==> config.mk <==
export PLATFORM = ihp-sg13g2
export DESIGN_NAME = x_stream_gen
export DESIGN_NICKNAME = d
export VERILOG_FILES = /design/src/rtl/x_stream_gen.sv
export SDC_FILE = /design/constraint.sdc
export NUM_CORES = 1
export LEC_CHECK = 0
export BUFFER_PORTS_ARGS = -buffer_cell sg13g2_buf_1
export CORE_ASPECT_RATIO = 0.7
export CORE_MARGIN = 20
export CORE_UTILIZATION = 35
export CTS_CLUSTER_DIAMETER = 60
export CTS_CLUSTER_SIZE = 4
export DETAILED_ROUTE_END_ITERATION = 12
export GPL_ROUTABILITY_DRIVEN = 0
export PLACE_DENSITY = 0.59
export RECOVER_POWER = 25
export SYNTH_ARGS = -nofsm -noshare
export SYNTH_HDL_FRONTEND = slang
export SYNTH_SLANG_ARGS = --single-unit
export TNS_END_PERCENT = 1
==> constraint.sdc <==
create_clock -name clk -period 1.3 [get_ports clk]
set_input_delay 0.13 -clock clk [delete_from_list [all_inputs] [get_ports clk]]
set_output_delay 0.13 -clock clk [all_outputs]
set_load 0.005 [all_outputs]
==> src/rtl/x_stream_gen.sv <==
// x_stream_gen: shifts a loadable pattern out LSB-first on x, optionally repeated.
// Ports: clk, res (sync high), load/pattern/len/rpt, start, stop -> x, frame, busy, done.
module x_stream_gen #(
  parameter int       WIDTH  = 8,
  parameter int       LEN_W  = 4,
  parameter int       RPT_W  = 4,
  parameter logic     IDLE_X = 1'b0
) (
  input  logic             clk,
  input  logic             res,
  input  logic             load,
  input  logic [WIDTH-1:0] pattern,
  input  logic [LEN_W-1:0] len,
  input  logic [RPT_W-1:0] rpt,
  input  logic             start,
  input  logic             stop,
  output logic             x,
  output logic             frame,
  output logic             busy,
  output logic             done
);

  localparam logic [0:0] S_IDLE = 1'b0;
  localparam logic [0:0] S_RUN  = 1'b1;

  localparam logic [LEN_W-1:0] LEN_MAX = LEN_W'(WIDTH);

  logic [0:0]       state_q, state_d;
  logic [WIDTH-1:0] pat_q, pat_d;
  logic [LEN_W-1:0] len_q, len_d;
  logic [RPT_W-1:0] rpt_q, rpt_d;
  logic [LEN_W-1:0] idx_q, idx_d;
  logic [RPT_W-1:0] cnt_q, cnt_d;
  logic             x_q, x_d;
  logic             frame_q, frame_d;
  logic             busy_q, busy_d;
  logic             done_q, done_d;

  // Values a start in this cycle would use (a same-cycle load wins).
  logic [WIDTH-1:0] pat_eff;
  logic [LEN_W-1:0] len_eff;
  logic [RPT_W-1:0] rpt_eff;

  logic [LEN_W-1:0] idx_inc;
  logic [WIDTH-1:0] pat_sh;

  always_comb begin
    len_eff = len;
    if (len == '0 || len > LEN_MAX) begin
      len_eff = LEN_MAX;
    end
    pat_eff = load ? pattern : pat_q;
    if (!load) begin
      len_eff = len_q;
    end
    rpt_eff = load ? rpt : rpt_q;
  end

  assign idx_inc = idx_q + LEN_W'(1);
  assign pat_sh  = pat_q >> idx_inc;

  always_comb begin
    state_d = state_q;
    pat_d   = pat_q;
    len_d   = len_q;
    rpt_d   = rpt_q;
    idx_d   = idx_q;
    cnt_d   = cnt_q;
    x_d     = x_q;
    frame_d = frame_q;
    busy_d  = busy_q;
    done_d  = 1'b0;

    case (state_q)
      S_IDLE: begin
        x_d     = IDLE_X;
        frame_d = 1'b0;
        busy_d  = 1'b0;
        if (load) begin
          pat_d = pat_eff;
          len_d = len_eff;
          rpt_d = rpt_eff;
        end
        if (start && !stop) begin
          state_d = S_RUN;
          idx_d   = '0;
          cnt_d   = rpt_eff;
          x_d     = pat_eff[0];
          frame_d = 1'b1;
          busy_d  = 1'b1;
        end
      end
      S_RUN: begin
        if (stop) begin
          state_d = S_IDLE;
          x_d     = IDLE_X;
          frame_d = 1'b0;
          busy_d  = 1'b0;
        end else if (idx_inc < len_q) begin
          idx_d = idx_inc;
          x_d   = pat_sh[0];
        end else if (cnt_q != '0) begin
          // Next repetition starts immediately, no gap.
          cnt_d = cnt_q - RPT_W'(1);
          idx_d = '0;
          x_d   = pat_q[0];
        end else begin
          state_d = S_IDLE;
          x_d     = IDLE_X;
          frame_d = 1'b0;
          busy_d  = 1'b0;
          done_d  = 1'b1;
        end
      end
      default: begin
        state_d = S_IDLE;
        x_d     = IDLE_X;
        frame_d = 1'b0;
        busy_d  = 1'b0;
      end
    endcase
  end

  always_ff @(posedge clk) begin
    if (res) begin
      state_q <= S_IDLE;
      pat_q   <= '0;
      len_q   <= LEN_MAX;
      rpt_q   <= '0;
      idx_q   <= '0;
      cnt_q   <= '0;
      x_q     <= IDLE_X;
      frame_q <= 1'b0;
      busy_q  <= 1'b0;
      done_q  <= 1'b0;
    end else begin
      state_q <= state_d;
      pat_q   <= pat_d;
      len_q   <= len_d;
      rpt_q   <= rpt_d;
      idx_q   <= idx_d;
      cnt_q   <= cnt_d;
      x_q     <= x_d;
      frame_q <= frame_d;
      busy_q  <= busy_d;
      done_q  <= done_d;
    end
  end

  assign x     = x_q;
  assign frame = frame_q;
  assign busy  = busy_q;
  assign done  = done_q;

endmodule

==> results of run 1 <==
## cell usage after synthesis (all sizes together)
master / n
a21o: 4
xnor2: 1
nor2: 10
and2: 2
and3: 2
nand2b: 5
nor2b: 7
or4: 1
buf: 13
nand4: 4
or2: 3
mux4: 1
tiehi: 1
nand3: 6
a221oi: 8
o21ai: 24
mux2: 7
dfrbpq: 28
or3: 1
nand2: 40
nand3b: 3
and4: 2
a21oi: 23
inv: 11
nor4: 1
nor3: 7
a22oi: 3
## critical path, delay by kind of cell (launching register included)
| kind | cells | cell delay (ns) |
|---|---|---|
| buffers and inverters | 2 | 0.26 |
| AOI/OAI and AO/OA | 4 | 0.43 |
| DFF | 1 | 0.21 |
| and+or+nand+nor | 2 | 0.31 |
## path summary, 6_finish.rpt
path | to | from | slack (ns)
max | idx_q[3]$_SDFFE_PP0P_ | len_q[0]$_SDFFE_PP0P_ | -0.05
min | pat_q[2]$_SDFFE_PP0P_ | pattern[2] | 0.1
max reg2reg | idx_q[3]$_SDFFE_PP0P_ | len_q[0]$_SDFFE_PP0P_ | -0.05
min reg2reg | rpt_q[1]$_SDFFE_PP0P_ | rpt_q[1]$_SDFFE_PP0P_ | 0.30
## routing by layer
metal | part of all wire | vias to the layer above | wire length [um]
Metal5 | 0 | - | 0
Metal4 | 0.014 | 0 | 89
Metal3 | 0.55 | 20 | 3550
Metal2 | 0.43 | 738 | 2810
Metal1 | - | 918 | -
## cell families (layout without fill, tap and decap cells)
kind of cell    after synthesis  after routing  share of synthesized area
xor+xnor                      1              1                    0.00454
compound gates               62             62                      0.196
mux                           8              8                     0.0516
flops                        28             28                      0.429
simple gates                 94             94                      0.256
buf+inv                      24             75                     0.0607
other cells                   1             28                    0.00227
## per-stage QoR
stage               total power, W  setup TNS, ns  worst slack [ns]
CTS                        0.00175        -0.0220           -0.0114
global route               0.00180          -1.31            -0.166
finish                     0.00174         -0.201           -0.0461
global placement           0.00142         -0.155           -0.0500
detailed placement         0.00142         -0.306            -0.104
floorplan                  0.00135              0            0.0304
## power groups by stage
| stage | sequential (W) | combinational [W] | clock [W] |
|---|---|---|---|
| 3_3_place_gp | 0.00123 | 0.000185 | 0 |
| 3_5_place_dp | 0.00123 | 0.000187 | 0 |
| 6_report | 0.00122 | 0.000191 | 0.000331 |
| 2_1_floorplan | 0.00123 | 0.000123 | 0 |
| 4_1_cts | 0.00121 | 0.000189 | 0.000348 |
| 5_1_grt | 0.00122 | 0.000215 | 0.000373 |
## area by class of cell
class | instances | area [um^2] | area share
Clock buffer | 5 | 72.6 | 0.0190
Inverter | 11 | 59.9 | 0.0157
Multi-Input combinational cell | 165 | 1630 | 0.427
Sequential cell | 28 | 1380 | 0.360
Tie cell | 28 | 203 | 0.0532
Timing Repair Buffer | 59 | 475 | 0.124
## flip-flops by register name, summed over array words and instances, names as in the netlist
signal,cells
pat_q,8
idx_q,4
done,1
state_q,1
x,1
cnt_q,4
rpt_q,4
len_q,4
busy,1
## repair_timing
action | in CTS | in global routing
setup buffers | 2 | 1
resized for setup | 3 | 4
pin swaps | 3 | 7
hold buffers | 0 | 0
endpoints found under the setup margin | 10 | 12
==> reports/results.tsv, run 1 <==
metric	value	unit
run status	complete, but fails checks	
failing checks	negative setup slack	
CTS clk-pin slew, worst paths	0.06	ns
syn avg cell area	14.7	um^2
largest area contributor in the netlist	dfrbpq_1	
Synth area leaders	dfrbpq_1 (43%), nand2_1 (9.1%), o21ai_1 (6.8%)	
FF-to-FF path depth	8	
switching power	0.000313	W
clock sink count	28	
FILL cells	550	
number of global-route vias before repair	1810	
cells after synthesis	218	
Max-Cap Viols	0	
IO Pins	25	
CORE AREA	8600	um^2
clk buf depth	2	
vias	1676	
ANT cells	0	
Skew-Pair Late Insertion Delay	0.20	ns
slew margin rel.	0.886	
Buffers on Ports	24	
P_int	0.00143	W
startpoint types	flop	
critical setup path kind	flop to flop	
crit end category	flop	
vias per cell	5.66	
global-route wire length before repair	10.5	mm
PwrDens	455	nW/um^2
GRT Total Usage	0.0496	
drt wl/cell	21.8	um
DRC	0	
Die X	154	um
Final HPWL DP	5.21	mm
period utilization	1.04	
grt ovf	0	
Worst Path Required	1.37	ns
clock skew	0.00692	ns
H-tree Lvls	2	
DRT iter0 DRCs	55	
Leak	308	nW
worst vdd ir	4200	uV
Worst path most repeated cell	a221oi_1	
TAP cells	0	
hold path cells	3	
CP max stage delay	0.21	ns
critical path's slowest cell	dfrbpq_2	
Final ANT Viol Nets	0	
largest net degree at the start of global routing	9	
Area growth, synth to finish	19.5	%
Metal3 Usage GRT	0.0969	
CP max FO	5	
Die Ht	120	um
commonest non-fill, non-tap cell in the layout	buf_1	
final setup vio count	6	
Max Slew Vio Count	0	
YS warnings	1	
top-area cell type share of the netlist area	0.429	
RSZ-0062 raised after global routing	true	
Post-Syn Area	3200	um^2
Metal4 global-route usage	0.00127	
sw frac	0.180	
setup slack after layout	-0.0461	ns
Routed WL	6.45	mm
post-layout min period	1.35	ns
clock share of power	0.191	
Final Cell Area	3820	um^2
DR pass1 iterations	4	
Fin. Hold Viols	0	
initial core utilization	0.372	
fmax	0.743	GHz
Worst Path Arrival	1.42	ns
max-fanout violation count	0	
most frequent cells in the layout	buf_1 (49), nand2_1 (40), tiehi (28), dfrbpq_1 (25), o21ai_1 (24)	
Nets	319	
sequential fraction of design power	0.699	
Netlist cell types	32	
GR Util Metal2	0.100	
placed instance area	3710	um^2
Layout Cells excl Fill	296	
final core utilization	0.444	
sequential area share after synthesis	0.429	
Hold Crit Class	primary input to flop	
Comb pwr share	0.110	
worst path cell trace	nand2b_2 > a221oi_1 > nand4_1 > buf_1 > a221oi_1 > buf_2 > o21ai_1 > a21oi_1	
Root Buffer Master	buf_4	
most used routing layer	Metal2	
Die Footprint	18500	um^2
# rows	20	
ratio of cells with drive above 1 in the final layout	0.0743	
#FFs+latches synth	28	
placed insts	288	
worst hold slack	0.0983	ns
CTS tree	built	
initial antenna violation count	0	
TritonCTS Buffers	5	
slew at the pin closest to its max-slew limit	0.285	ns
Power figures use the tool's default switching activity.
==> inputs of run 2 (changes only) <==
--- a/config.mk
+++ b/config.mk
@@ -13,8 +13,9 @@
 export CTS_CLUSTER_SIZE = 4
 export DETAILED_ROUTE_END_ITERATION = 12
 export GPL_ROUTABILITY_DRIVEN = 0
-export PLACE_DENSITY = 0.59
+export PLACE_DENSITY = 0.57
 export RECOVER_POWER = 25
+export SKIP_CTS_REPAIR_TIMING = 1
 export SYNTH_ARGS = -nofsm -noshare
 export SYNTH_HDL_FRONTEND = slang
 export SYNTH_SLANG_ARGS = --single-unit
==> constraint.sdc (replaced) <==
create_clock -name clk -period 1.75 [get_ports clk]
set_input_delay 0.175 -clock clk [delete_from_list [all_inputs] [get_ports clk]]
set_output_delay 0.175 -clock clk [all_outputs]
set_load 0.005 [all_outputs]
==> run 2 against run 1 <==
The run now ends clean; sequential share of layout area rose by 2.0 points; die area did not move; fmax fell by 14%; core utilization fell by 2.6 points; clock skew fell by 0.0028 ns; wire length fell by 4.2%; register-to-register slack improved by 0.23 ns; power fell by 27%; largest cell class unchanged.
==> reports/results.tsv, run 2 (synthesis gave the netlist of run 1 again) <==
metric	value	unit	change
H-tree Lvls	2		unchanged
startpoint types	flop		unchanged
Max-Cap Viols	0		unchanged
WL Metal3	3.42	mm	was 3.55 mm
grt ovf	0		unchanged
Reg with most FFs	pat_q		unchanged
CP max stage delay	0.28	ns	was 0.21 ns
R2R Path Start	idx_q[0]$_SDFFE_PP0P_		was len_q[0]$_SDFFE_PP0P_
total power	0.00127	W	was 0.00174 W
CP endpoint	idx_q[2]$_SDFFE_PP0P_		was idx_q[3]$_SDFFE_PP0P_
Max Slew Vio Count	0		unchanged
critical setup path kind	flop to flop		unchanged
Skew-Pair Late Insertion Delay	0.20	ns	about the same
ANT cells	0		unchanged
Buffers on Ports	24		unchanged
max-fanout violation count	0		unchanged
RSZ-0062 raised after global routing	false		was true
Root Buffer Master	buf_4		unchanged
CP max FO	6		was 5
DRC	0		unchanged
CTS tree	built		unchanged
global-route wire length before repair	9.89	mm	was 10.5 mm
number of global-route vias before repair	1724		was 1810
Die X	154	um	unchanged
# rows	20		unchanged
clk buf depth	2		unchanged
setup TNS	0	ns	was -0.201 ns
FF-to-FF End	idx_q[2]$_SDFFE_PP0P_		was idx_q[3]$_SDFFE_PP0P_
post-layout min period	1.57	ns	was 1.35 ns
initial core utilization	0.372		unchanged
clock sink count	28		unchanged
IO Pins	25		unchanged
run status	complete, no violations		was complete, but fails checks
Worst Path Required	1.82	ns	was 1.37 ns
FF-to-FF path depth	7		was 8
max reg flops	8		unchanged
worst hold slack	0.141	ns	was 0.0983 ns
setup slack after layout	0.181	ns	was -0.0461 ns
Final HPWL DP	4.99	mm	was 5.21 mm
Hold Crit Class	primary input to flop		unchanged
ratio of cells with drive above 1 in the final layout	0.0292		was 0.0743
period utilization	0.896		was 1.04
DRT iter0 DRCs	94		was 55
Setup WS pre-CTS	0.242	ns	was -0.104 ns
fmax	0.638	GHz	was 0.743 GHz
vias per cell	5.88		was 5.66
Nets	297		was 319
Worst Path Buf+Inv	1		was 2
max layer used	Metal4		unchanged
Die Ht	120	um	unchanged
largest net degree at the start of global routing	9		unchanged
final setup vio count	0		was 6
worst path cell trace	buf_1 > mux2_1 > o21ai_1 > a221oi_1 > a221oi_1 > o21ai_1 > nand3_1		was nand2b_2 > a221oi_1 > nand4_1 > buf_1 > a221oi_1 > buf_2 > o21ai_1 > a21oi_1
Leak	318	nW	was 308 nW
crit end category	flop		unchanged
commonest non-fill, non-tap cell in the layout	nand2_1		was buf_1
CTS clk-pin slew, worst paths	0.05	ns	was 0.06 ns
routed wl Metal4	168	um	was 89 um
Die Footprint	18500	um^2	unchanged
Routed WL	6.18	mm	was 6.45 mm
CP startpoint	idx_q[0]$_SDFFE_PP0P_		was len_q[0]$_SDFFE_PP0P_
TAP cells	0		unchanged
slew margin rel.	0.841		was 0.886
critical path depth	7		was 8
DR pass1 iterations	4		unchanged
GRT Total Usage	0.0473		was 0.0496
drt wl/cell	22.6	um	was 21.8 um
slew at the pin closest to its max-slew limit	0.398	ns	was 0.285 ns
worst vdd ir	3510	uV	was 4200 uV
TritonCTS Buffers	5		unchanged
hold path cells	3		unchanged
Metal2 wire length	2.59	mm	was 2.81 mm
most frequent cells in the layout	nand2_1 (40), buf_1 (37), dfrbpq_1 (28), tiehi (28), o21ai_1 (24)		was buf_1 (49), nand2_1 (40), tiehi (28), dfrbpq_1 (25), o21ai_1 (24)
clock skew	0.00416	ns	was 0.00692 ns
Fin. Hold Viols	0		unchanged
initial antenna violation count	0		unchanged
Top delay family on crit path	compound AO/OA/AOI/OAI gates		unchanged
Reg2Reg Setup Slack	0.18	ns	was -0.05 ns
critical path's slowest cell	dfrbpq_1		was dfrbpq_2
Area growth, synth to finish	12.6	%	was 19.5%
CORE AREA	8600	um^2	unchanged
PwrDens	353	nW/um^2	was 455 nW/um^2
Worst Path Arrival	1.63	ns	was 1.42 ns
Final ANT Viol Nets	0		unchanged
vias	1612		was 1676
==> run 2: worst register-to-register path: stages (launching register included) <==
cell      delay [ns]
dfrbpq_1        0.28
buf_1           0.19
mux2_1          0.13
o21ai_1         0.09
a221oi_1        0.23
a221oi_1        0.26
o21ai_1         0.14
nand3_1         0.12
==> run 2: layout make-up <==
type | instances | area [um^2]
tie | 28 | 203
fill | 568 | 5000
multi-input combinational | 165 | 1630
clock buffer | 5 | 72.6
timing repair buffer | 37 | 269
sequential | 28 | 1370
inverter | 11 | 59.9
==> run 2: worst min-delay path by stage <==
stage | startpoint | endpoint | slack [ns]
5_1_grt | pattern[1] | pat_q[1]$_SDFFE_PP0P_ | 0.12
4_1_cts | pattern[1] | pat_q[1]$_SDFFE_PP0P_ | 0.13
6_report | pattern[2] | pat_q[2]$_SDFFE_PP0P_ | 0.14
3_3_place_gp | rpt_q[3]$_SDFFE_PP0P_ | rpt_q[3]$_SDFFE_PP0P_ | 0.29
3_5_place_dp | rpt_q[1]$_SDFFE_PP0P_ | rpt_q[1]$_SDFFE_PP0P_ | 0.29
2_1_floorplan | pat_q[2]$_SDFFE_PP0P_ | pat_q[2]$_SDFFE_PP0P_ | 0.28
==> run 2: power breakdown <==
part / switching, W / internal [W]
Sequential: 0.0000133 / 0.000892
Clock: 0.000135 / 0.000106
Combinational: 0.0000753 / 0.0000506
Total: 0.000224 / 0.00105
==> run 2: routing by layer <==
metal / global-route usage / vias to the layer above
Metal1: - / 873
Metal2: 0.0958 / 718
Metal3: 0.0931 / 21
Metal4: 0 / 0
Metal5: 0 / -
==> run 2: stage by stage <==
stage / area, um^2 / instances / utilization
3_5_place_dp: 3530 / 269 / 0.410
4_1_cts: 3600 / 274 / 0.419
6_report: 3600 / 274 / 0.419
2_1_floorplan: 3390 / 245 / -
5_1_grt: 3600 / 274 / 0.419
3_3_place_gp: 3530 / 269 / 0.410
==> inputs of run 3 (changes only) <==
==> constraint.sdc (replaced) <==
create_clock -name clk -period 1.47 [get_ports clk]
set_input_delay 0.147 -clock clk [delete_from_list [all_inputs] [get_ports clk]]
set_output_delay 0.147 -clock clk [all_outputs]
set_load 0.005 [all_outputs]
==> run 3 against run 2 <==
Combinational power up 27%; global-route usage fell by 0.087 points; sequential power is 19% higher; critical path depth stayed put; register-to-register slack lost 0.13 ns; via count increased by 4.3%; die area did not move; clock power up 20%; setup slack worse by 0.13 ns; highest routed layer unchanged.
==> reports/results.tsv, run 3 (synthesis gave the netlist of run 1 again) <==
metric	value	unit	change
post-layout min period	1.42	ns	was 1.57 ns
Max-Cap Viols	0		unchanged
number of global-route vias before repair	1730		was 1724
Die Ht	120	um	unchanged
most frequent cells in the layout	buf_1 (44), nand2_1 (40), tiehi (28), o21ai_1 (24), dfrbpq_1 (23)		was nand2_1 (40), buf_1 (37), dfrbpq_1 (28), tiehi (28), o21ai_1 (24)
initial core utilization	0.372		unchanged
commonest non-fill, non-tap cell in the layout	buf_1		was nand2_1
hold path cells	3		unchanged
clock skew	0.00348	ns	was 0.00416 ns
ratio of cells with drive above 1 in the final layout	0.0664		was 0.0292
Worst Path Required	1.53	ns	was 1.82 ns
critical path's slowest cell	nand4_1		was dfrbpq_1
GRT Total Usage	0.0464		was 0.0473
DR pass1 iterations	4		unchanged
Worst Path Buf+Inv	1		unchanged
CORE AREA	8600	um^2	unchanged
CTS clk-pin slew, worst paths	0.05	ns	about the same
Nets	309		was 297
period utilization	0.966		was 0.896
Final HPWL DP	4.84	mm	was 4.99 mm
PwrDens	410	nW/um^2	was 353 nW/um^2
fmax	0.704	GHz	was 0.638 GHz
TritonCTS Buffers	5		unchanged
critical setup path kind	flop to flop		unchanged
Die Footprint	18500	um^2	unchanged
max-fanout violation count	0		unchanged
Area growth, synth to finish	16.5	%	was 12.6%
Root Buffer Master	buf_4		unchanged
drt wl/cell	21.3	um	was 22.6 um
Worst path most repeated cell	a221oi_1		
Fin. Hold Viols	0		unchanged
Final ANT Viol Nets	0		unchanged
H-tree Lvls	2		unchanged
Top delay family on crit path	compound AO/OA/AOI/OAI gates		unchanged
vias	1682		was 1612
final core utilization	0.433		was 0.419
Max Slew Vio Count	0		unchanged
# rows	20		unchanged
Leak	315	nW	was 318 nW
DRT iter0 DRCs	128		was 94
clock sink count	28		unchanged
Skew-Pair Late Insertion Delay	0.20	ns	about the same
Routed WL	6.10	mm	was 6.18 mm
Reg2Reg Setup Slack	0.05	ns	was 0.18 ns
global-route wire length before repair	9.80	mm	was 9.89 mm
DRC	0		unchanged
crit end category	flop		unchanged
CTS tree	built		unchanged
largest net degree at the start of global routing	9		unchanged
initial antenna violation count	0		unchanged
total power	0.00153	W	was 0.00127 W
slew at the pin closest to its max-slew limit	0.263	ns	was 0.398 ns
CP max FO	6		unchanged
worst vdd ir	9400	uV	was 3510 uV
Hold Crit Class	primary input to flop		unchanged
Buffers on Ports	24		unchanged
vias per cell	5.88		about the same
ANT cells	0		unchanged
slew margin rel.	0.895		was 0.841
final setup vio count	0		unchanged
TAP cells	0		unchanged
run status	complete, no violations		unchanged
max reg flops	8		unchanged
critical path depth	7		unchanged
grt ovf	0		unchanged
worst path cell trace	nand2b_2 > a221oi_1 > nand4_1 > a221oi_1 > buf_2 > o21ai_1 > a221oi_1		was buf_1 > mux2_1 > o21ai_1 > a221oi_1 > a221oi_1 > o21ai_1 > nand3_1
startpoint types	flop		unchanged
Die X	154	um	unchanged
IO Pins	25		unchanged
clk buf depth	2		unchanged
FF-to-FF path depth	7		unchanged
CP max stage delay	0.22	ns	was 0.28 ns
Worst Path Arrival	1.48	ns	was 1.63 ns
Reg with most FFs	pat_q		unchanged
==> run 3: cell types whose count changed in the layout (fill, tap and decap cells not counted), sizes merged <==
cell,delta
buf,+12
==> run 3: cell type report <==
class / instances / area [um^2]
Fill cell: 551 / 4870
Tie cell: 28 / 203
Timing Repair Buffer: 49 / 379
Clock buffer: 5 / 72.6
Inverter: 11 / 59.9
Multi-Input combinational cell: 165 / 1630
Sequential cell: 28 / 1380
==> run 3: report_power, final <==
part / internal, W / switching (W)
clock: 0.000126 / 0.000163
combinational: 0.0000678 / 0.0000919
sequential: 0.00106 / 0.0000157
total: 0.00126 / 0.000271
==> run 3: per-stage QoR <==
step	worst slack, ns	cell area [um^2]	TNS [ns]	hold slack [ns]	std cells
floorplan	0.200	3390	0	0.253	245
global route	-0.0169	3730	-0.0203	0.105	286
global placement	0.0227	3610	0	0.290	277
detailed placement	0.0297	3610	0	0.290	277
finish	0.0496	3730	0	0.110	286
CTS	0.00908	3680	0	0.106	282
==> run 3: worst reg2reg max path, stage delays in order, from the launching register on <==
cell and delay, ns:
dfrbpq_2 0.21, nand2b_2 0.13, a221oi_1 0.18, nand4_1 0.22
a221oi_1 0.20, buf_2 0.13, o21ai_1 0.06, a221oi_1 0.15
==> run 3: final timing paths <==
kind                                end                  start
setup / recovery  cnt_q[0]$_SDFFE_PP0P_  len_q[0]$_SDFFE_PP0P_
hold / removal    pat_q[7]$_SDFFE_PP0P_             pattern[7]
setup reg to reg  cnt_q[0]$_SDFFE_PP0P_  len_q[0]$_SDFFE_PP0P_
hold reg to reg   pat_q[5]$_SDFFE_PP0P_  pat_q[5]$_SDFFE_PP0P_
==> run 3: layer usage <==
| layer | track usage | share of wire | up-vias | wire, um |
|---|---|---|---|---|
| Metal1 | - | - | 903 | - |
| Metal2 | 0.0960 | 0.43 | 750 | 2640 |
| Metal3 | 0.0899 | 0.55 | 29 | 3330 |
| Metal4 | 0 | 0.021 | 0 | 131 |
| Metal5 | 0 | 0 | - | 0 |
